--- src/rtl/bus_datapath_seq.sv ---
// Single-bus datapath with its own micro-op sequencer.
// One bus transfer or memory command per cmd_valid/cmd_ready handshake.
//
// Ports:
//   clock, clear        rising-edge clock, synchronous active-high reset
//   cmd_*               command handshake and fields; cmd_done/cmd_err pulse
//   mem_*               memory request/ack port (wait states tolerated)
//   in_port, out_port   sampled input register, OUT register
//   ir_out              IR contents for the decoder
//
// Build option: define DATAPATH_MUL_EN to add the Booth multiplier (ALU op B).
module bus_datapath_seq #(
    parameter  int DATA_W   = 32,
    parameter  int NUM_REGS = 16,
    parameter  int MEM_AW   = 9,
    localparam int RW       = $clog2(NUM_REGS),
    localparam int SRC_W    = RW + 3
) (
    input  logic              clock,
    input  logic              clear,
    input  logic              cmd_valid,
    output logic              cmd_ready,
    input  logic [SRC_W-1:0]  cmd_src,
    input  logic [DATA_W-1:0] cmd_const,
    input  logic              cmd_ba,
    input  logic              cmd_dst_en,
    input  logic [RW-1:0]     cmd_dst_reg,
    input  logic [8:0]        cmd_dst_misc,
    input  logic [3:0]        cmd_alu_op,
    input  logic              cmd_inc_pc,
    input  logic [1:0]        cmd_mem,
    output logic              cmd_done,
    output logic              cmd_err,
    output logic              mem_req,
    output logic              mem_we,
    output logic [MEM_AW-1:0] mem_addr,
    output logic [DATA_W-1:0] mem_wdata,
    input  logic [DATA_W-1:0] mem_rdata,
    input  logic              mem_ack,
    input  logic [DATA_W-1:0] in_port,
    output logic [DATA_W-1:0] out_port,
    output logic [DATA_W-1:0] ir_out
);

    localparam int SH_W = $clog2(DATA_W);

    typedef enum logic [2:0] {
        S_IDLE = 3'd0,
        S_XFER = 3'd1,
`ifdef DATAPATH_MUL_EN
        S_MUL  = 3'd2,
`endif
        S_MEM  = 3'd3,
        S_ERR  = 3'd4,
        S_DONE = 3'd5
    } state_t;

    state_t r_state;
    state_t w_state_n;

    // latched command fields
    logic [SRC_W-1:0]  r_src;
    logic [DATA_W-1:0] r_const;
    logic              r_ba;
    logic              r_dst_en;
    logic [RW-1:0]     r_dst_reg;
    logic [8:0]        r_misc;
    logic [3:0]        r_op;
    logic              r_inc;
    logic [1:0]        r_mem;
    logic              r_err;

    // architectural registers
    logic [DATA_W-1:0] r_regs [NUM_REGS];
    logic [DATA_W-1:0] r_y, r_zhi, r_zlo, r_hi, r_lo, r_pc;
    logic [DATA_W-1:0] r_mdr, r_ir, r_out, r_inport;
    logic [MEM_AW-1:0] r_mar;

    logic [DATA_W-1:0] w_bus;
    logic [SRC_W-1:0]  w_code;
    logic [DATA_W-1:0] w_zhi, w_zlo;
    logic [DATA_W:0]   w_add, w_sub;
    logic [SH_W-1:0]   w_amt;
    logic [SH_W:0]     w_inv;
    logic              w_is_mul;

    assign w_is_mul = (r_op == 4'hB) && r_misc[3];

    // bus source select; codes past CONST drive 0
    assign w_code = r_src - SRC_W'(NUM_REGS);

    always_comb begin
        w_bus = '0;
        if (r_src < SRC_W'(NUM_REGS)) begin
            if (!(r_ba && (r_src == '0)))
                w_bus = r_regs[r_src[RW-1:0]];
        end else begin
            unique case (w_code)
                SRC_W'(0): w_bus = r_hi;
                SRC_W'(1): w_bus = r_lo;
                SRC_W'(2): w_bus = r_zhi;
                SRC_W'(3): w_bus = r_zlo;
                SRC_W'(4): w_bus = r_pc;
                SRC_W'(5): w_bus = r_mdr;
                SRC_W'(6): w_bus = r_inport;
                SRC_W'(7): w_bus = r_const;
                default:   w_bus = '0;
            endcase
        end
    end

    // ALU, A = Y, B = bus
    assign w_add = {1'b0, r_y} + {1'b0, w_bus};
    assign w_sub = {1'b0, r_y} - {1'b0, w_bus};
    assign w_amt = w_bus[SH_W-1:0];
    // complementary shift for rotates; amt 0 gives a shift of DATA_W -> 0
    assign w_inv = (SH_W+1)'(DATA_W) - {1'b0, w_amt};

    always_comb begin
        w_zhi = '0;
        w_zlo = '0;
        unique case (r_op)
            4'h0: begin
                w_zlo = w_add[DATA_W-1:0];
                w_zhi = DATA_W'(w_add[DATA_W]);
            end
            4'h1: begin
                w_zlo = w_sub[DATA_W-1:0];
                w_zhi = DATA_W'(w_sub[DATA_W]);
            end
            4'h2: w_zlo = r_y & w_bus;
            4'h3: w_zlo = r_y | w_bus;
            4'h4: w_zlo = r_y >> w_amt;
            4'h5: w_zlo = $signed(r_y) >>> w_amt;
            4'h6: w_zlo = r_y << w_amt;
            4'h7: w_zlo = (r_y >> w_amt) | (r_y << w_inv);
            4'h8: w_zlo = (r_y << w_amt) | (r_y >> w_inv);
            4'h9: w_zlo = ~w_bus + DATA_W'(1);
            4'hA: w_zlo = ~w_bus;
            4'hB: w_zlo = '0;
            default: w_zlo = w_bus;
        endcase
    end

`ifdef DATAPATH_MUL_EN
    // radix-2 Booth: A is one bit wider so subtracting the most
    // negative multiplicand cannot overflow
    localparam int CNT_W = SH_W;
    logic [DATA_W:0]   r_mul_a, r_mul_m, w_mul_s, w_mul_a;
    logic [DATA_W-1:0] r_mul_q, w_mul_q;
    logic              r_mul_q1;
    logic [CNT_W-1:0]  r_mul_cnt;

    always_comb begin
        w_mul_s = r_mul_a;
        if (r_mul_q[0] && !r_mul_q1)
            w_mul_s = r_mul_a - r_mul_m;
        else if (!r_mul_q[0] && r_mul_q1)
            w_mul_s = r_mul_a + r_mul_m;
    end

    assign w_mul_a = {w_mul_s[DATA_W], w_mul_s[DATA_W:1]};
    assign w_mul_q = {w_mul_s[0], r_mul_q[DATA_W-1:1]};
`endif

    always_comb begin
        w_state_n = r_state;
        unique case (r_state)
            S_IDLE: begin
                if (cmd_valid) begin
                    if (cmd_mem == 2'b00)
                        w_state_n = S_XFER;
                    else if (cmd_mem == 2'b11)
                        w_state_n = S_ERR;
                    else
                        w_state_n = S_MEM;
                end
            end
            S_XFER: begin
                w_state_n = S_DONE;
`ifdef DATAPATH_MUL_EN
                if (w_is_mul)
                    w_state_n = S_MUL;
`endif
            end
`ifdef DATAPATH_MUL_EN
            S_MUL: begin
                if (r_mul_cnt == CNT_W'(DATA_W - 1))
                    w_state_n = S_DONE;
            end
`endif
            S_MEM: begin
                if (mem_ack)
                    w_state_n = S_DONE;
            end
            S_ERR:   w_state_n = S_DONE;
            S_DONE:  w_state_n = S_IDLE;
            default: w_state_n = S_IDLE;
        endcase
    end

    always_ff @(posedge clock) begin
        if (clear)
            r_state <= S_IDLE;
        else
            r_state <= w_state_n;
    end

    always_ff @(posedge clock) begin
        if (clear) begin
            r_src     <= '0;
            r_const   <= '0;
            r_ba      <= 1'b0;
            r_dst_en  <= 1'b0;
            r_dst_reg <= '0;
            r_misc    <= '0;
            r_op      <= '0;
            r_inc     <= 1'b0;
            r_mem     <= '0;
            r_err     <= 1'b0;
            for (int i = 0; i < NUM_REGS; i++)
                r_regs[i] <= '0;
            r_y      <= '0;
            r_zhi    <= '0;
            r_zlo    <= '0;
            r_hi     <= '0;
            r_lo     <= '0;
            r_pc     <= '0;
            r_mar    <= '0;
            r_mdr    <= '0;
            r_ir     <= '0;
            r_out    <= '0;
            r_inport <= '0;
`ifdef DATAPATH_MUL_EN
            r_mul_a   <= '0;
            r_mul_m   <= '0;
            r_mul_q   <= '0;
            r_mul_q1  <= 1'b0;
            r_mul_cnt <= '0;
`endif
        end else begin
            r_inport <= in_port;

            if ((r_state == S_IDLE) && cmd_valid) begin
                r_src     <= cmd_src;
                r_const   <= cmd_const;
                r_ba      <= cmd_ba;
                r_dst_en  <= cmd_dst_en;
                r_dst_reg <= cmd_dst_reg;
                r_misc    <= cmd_dst_misc;
                r_op      <= cmd_alu_op;
                r_inc     <= cmd_inc_pc;
                r_mem     <= cmd_mem;
                r_err     <= (cmd_mem == 2'b11);
            end

            if (r_state == S_XFER) begin
                if (r_dst_en)   r_regs[r_dst_reg] <= w_bus;
                if (r_misc[0])  r_y   <= w_bus;
                if (r_misc[1])  r_hi  <= w_bus;
                if (r_misc[2])  r_lo  <= w_bus;
                if (r_misc[4])  r_pc  <= w_bus;
                else if (r_inc) r_pc  <= r_pc + DATA_W'(1);
                if (r_misc[5])  r_mar <= w_bus[MEM_AW-1:0];
                if (r_misc[6])  r_mdr <= w_bus;
                if (r_misc[7])  r_ir  <= w_bus;
                if (r_misc[8])  r_out <= w_bus;
`ifdef DATAPATH_MUL_EN
                if (w_is_mul) begin
                    r_mul_a   <= '0;
                    r_mul_m   <= {r_y[DATA_W-1], r_y};
                    r_mul_q   <= w_bus;
                    r_mul_q1  <= 1'b0;
                    r_mul_cnt <= '0;
                end else if (r_misc[3]) begin
                    r_zhi <= w_zhi;
                    r_zlo <= w_zlo;
                end
`else
                if (r_misc[3]) begin
                    r_zhi <= w_zhi;
                    r_zlo <= w_zlo;
                end
                if (w_is_mul)
                    r_err <= 1'b1;
`endif
            end

`ifdef DATAPATH_MUL_EN
            if (r_state == S_MUL) begin
                r_mul_a   <= w_mul_a;
                r_mul_q   <= w_mul_q;
                r_mul_q1  <= r_mul_q[0];
                r_mul_cnt <= r_mul_cnt + CNT_W'(1);
                if (r_mul_cnt == CNT_W'(DATA_W - 1)) begin
                    r_zhi <= w_mul_a[DATA_W-1:0];
                    r_zlo <= w_mul_q;
                end
            end
`endif

            if ((r_state == S_MEM) && mem_ack && (r_mem == 2'b01))
                r_mdr <= mem_rdata;
        end
    end

    assign cmd_ready = (r_state == S_IDLE);
    assign cmd_done  = (r_state == S_DONE);
    assign cmd_err   = (r_state == S_DONE) && r_err;
    assign mem_req   = (r_state == S_MEM);
    assign mem_we    = (r_state == S_MEM) && (r_mem == 2'b10);
    assign mem_addr  = r_mar;
    assign mem_wdata = r_mdr;
    assign out_port  = r_out;
    assign ir_out    = r_ir;

endmodule

--- config.mk ---
export PLATFORM = asap7
export DESIGN_NAME = bus_datapath_seq
export DESIGN_NICKNAME = d
export VERILOG_FILES = /design/src/rtl/bus_datapath_seq.sv
export SDC_FILE = /design/constraint.sdc
export NUM_CORES = 2
export LEC_CHECK = 0
export ABC_AREA = 1
export ABC_CLOCK_PERIOD_IN_PS = 1270
export BUFFER_PORTS_ARGS = -buffer_cell BUFx4_ASAP7_75t_R
export CAP_MARGIN = 20
export CORE_ASPECT_RATIO = 1.2
export CORE_MARGIN = 1.5
export CORE_UTILIZATION = 45
export CORNER = TC
export DETAILED_ROUTE_END_ITERATION = 8
export PLACE_DENSITY = 0.71
export SYNTH_ARGS = -nofsm -noshare
export SYNTH_HDL_FRONTEND = slang
export SYNTH_SLANG_ARGS = --single-unit
export TNS_END_PERCENT = 1
--- constraint.sdc ---
# times in ps, capacitances in fF
create_clock -name clock -period 1270 [get_ports clock]
set_input_delay 127 -clock clock [delete_from_list [all_inputs] [get_ports clock]]
set_output_delay 127 -clock clock [all_outputs]
set_load 5 [all_outputs]
==> results.ini <==
[layout]
stdcell_count=7641
largest_reg_flops=512
final_common_cell=DFFHQNx1
fill_cells=9756
utilization=0.470
num-nets-final=7285
multiInputGateArea_um2=546
largest-register=r_regs
mostFrequentLayoutCells=DFFHQNx1, NAND2x1, INVx1
regArea_um2=256
n_antenna_cell=0
drive_above_1_share=0.210
syn_to_final_growth_pct=3.98

[clock_network]
cts_tree=done
ctsLongestPathBuffers=3
cts_sinks=879
hold_buffers=0
insertion_delay_ps=103
post-cts-setup-buffers=0
cts.clk_slew.worst_paths_ps=17
clockRootBuffer=BUFx16f
numCtsBuffers=49
post_cts_resized=0
htreeDepth=2

[sta]
totalNegativeSetupSlack_ps=0
relSlewSlack=0.0374
finalSetupViolCount=0
hold_ws_ps=50.4
fin_crit_sh=0.828
hold_viol_final=0
slew_viol_final=0
min_period_ps=1051
tightestPinTransition_ps=308
rsz0062_at_grt=false
fmax_mhz=952
fin_skew_ps=18.7

[setup_path]
crit_arrival_ps=1138
end_kind=flop
rr_worst_depth=20
path_common_cell=AOI21x1
critPathTopFamily=simple AND/OR/NAND/NOR gates
path_cells=BUFx6f > NAND2x1 > AOI21x1 > AOI21x1 > NAND2x1 > AOI21x1 > BUFx3 > NOR2x2 > XOR2x2 > BUFx3 > NOR2x1 > AND2x2 > AND2x2 > AO21x1 > NAND2x1 > AOI21x1 > OAI21x1 > NAND2x1 > NOR2x1 > AOI21x1
path_class=flop to flop
critPathSlowestCell=DFFHQNx3
cp.required_ps=1357
crit_buf_inv=3
cp.depth=20
crit_fanout=85
crit_path_max_incr_delay_ps=123
worstSetupStartpointType=flop

[drt]
drtIter0Drc=1688
avgViaCountPerCell=9.36
drt_wl_total_mm=31.2
vias=71500
avgRoutedWirePerCell_um=4.08
drc_errors=0
wl_m4_mm=4.80
first_pass_iters=4
wl_m2_mm=9.02
wl_m3_mm=14.8
ant_nets=0

[floorplanning]
die_height_um=51.5
start_util=0.452
row_count=179
die_area_mm2=0.00223
core_area_mm2=0.00195
num_io_pins=239
dieWidth_um=43.4

[power_and_ir_drop]
cellLeakagePower_nw=863
intPower_w=0.00220
power_w=0.00455
ir_drop_v=0.00403
p_per_area_mw_per_mm2=4960
p_switching_w=0.00234
pwr-share-seq=0.213
netSwitchingFraction=0.516
pwr-share-clk=0.175
comb_power_share=0.613

[synthesis]
syn-mean-instance-area_um2=0.121
syn-instance-count=7290
synth.net_count=7421
synth_ff_type=DFFHQNx1
yosysWarnings=1
syn_area_um2=881
synth_cell_types=44
synth-seq-cells=879
ys_seq_area_frac=0.291
async_reset_ff_frac=0

[hold_path]
hold_depth=1
hold_class=flop to flop
worstHoldStart=r_regs[15][26]

[grt]
grt_overflow=0
grt_max_degree=146
grt_pass1_vias=60300
grt_usage=0.159
grt_pass1_wl_mm=42.3

[place]
dp.cells=7550
routabilityCongestion=0.718
dp_hpwl_mm=22.9
port_buffers=238

[run_status]
status=finished, final reports clean

[flow_run]
maxCapViolations=0

==> cell families (layout without fill, tap and decap cells) <==
family,after synthesis,count (layout),share of synthesized area
fa+ha+maj,18,18,0.00285
compound gates,3001,3001,0.389
flops,879,879,0.291
simple gates,2005,2005,0.216
xor+xnor,70,70,0.0127
buf+inv,1317,1220,0.0888
==> power groups by stage <==
stage / Combinational, W / Sequential [W] / Clock, W
2_1_floorplan: 0.00229 / 0.000970 / 0
3_3_place_gp: 0.00269 / 0.000995 / 0
3_5_place_dp: 0.00270 / 0.000995 / 0
4_1_cts: 0.00271 / 0.000967 / 0.000786
5_1_grt: 0.00282 / 0.000967 / 0.000812
6_report: 0.00279 / 0.000967 / 0.000793
==> synth_stat cells, types with 24 or more instances <==
| library cell | n | share of area |
|---|---|---|
| NOR2x2 | 30 | 0.0050 |
| OR2x2 | 31 | 0.0031 |
| NOR3x1 | 45 | 0.0082 |
| OA21x2 | 541 | 0.063 |
| NAND2x1 | 730 | 0.072 |
| NAND2x2 | 38 | 0.0063 |
| XOR2x2 | 67 | 0.012 |
| BUFx2 | 431 | 0.036 |
| AO22x1 | 177 | 0.026 |
| INVx1 | 736 | 0.037 |
| OAI21x1 | 512 | 0.068 |
| BUFx6f | 24 | 0.0040 |
| OA211x2 | 33 | 0.0044 |
| AOI21x1 | 616 | 0.082 |
| NAND3x1 | 98 | 0.018 |
| OR3x1 | 61 | 0.0061 |
| AND2x2 | 246 | 0.024 |
| NOR2x1 | 604 | 0.060 |
| AND3x1 | 105 | 0.010 |
| DFFHQNx1 | 879 | 0.29 |
| OAI22x1 | 417 | 0.069 |
| AO21x1 | 626 | 0.062 |
| BUFx3 | 84 | 0.0083 |
==> layer usage <==
metal  vias to the layer above  global-route usage  share of wire
M7                           -             0.00305         0.0023
M3                        6648               0.323           0.48
M4                        1138              0.0661           0.15
M2                       39300               0.315           0.29
M5                          58              0.0750          0.078
M1                       24400                   -              -
M6                          14            0.000517         0.0015
==> path summary, 6_finish.rpt <==
path	end	slack (ps)
worst min register to register	r_regs[15][26]	50
worst min-delay path	r_regs[15][26]	50
worst max register to register	r_zlo[25]	219
worst max-delay path	r_zlo[25]	219
==> metrics by stage <==
stage | instance area, µm² | setup slack, ps
after floorplan | 881 | 594
after global placement | 887 | 318
after detailed placement | 887 | 314
after CTS | 916 | 306
after global routing | 916 | 228
final | 916 | 219
==> layout make-up <==
type                       instances  share of cell area
clock buffer                      73              0.0287
inverter                         760              0.0372
clock inverter                    17             0.00285
multi-input combinational       5094               0.597
sequential                       879               0.280
timing repair buffer             370              0.0406
tap                              448              0.0143
No activity file was read; power rests on OpenSTA's default activity.
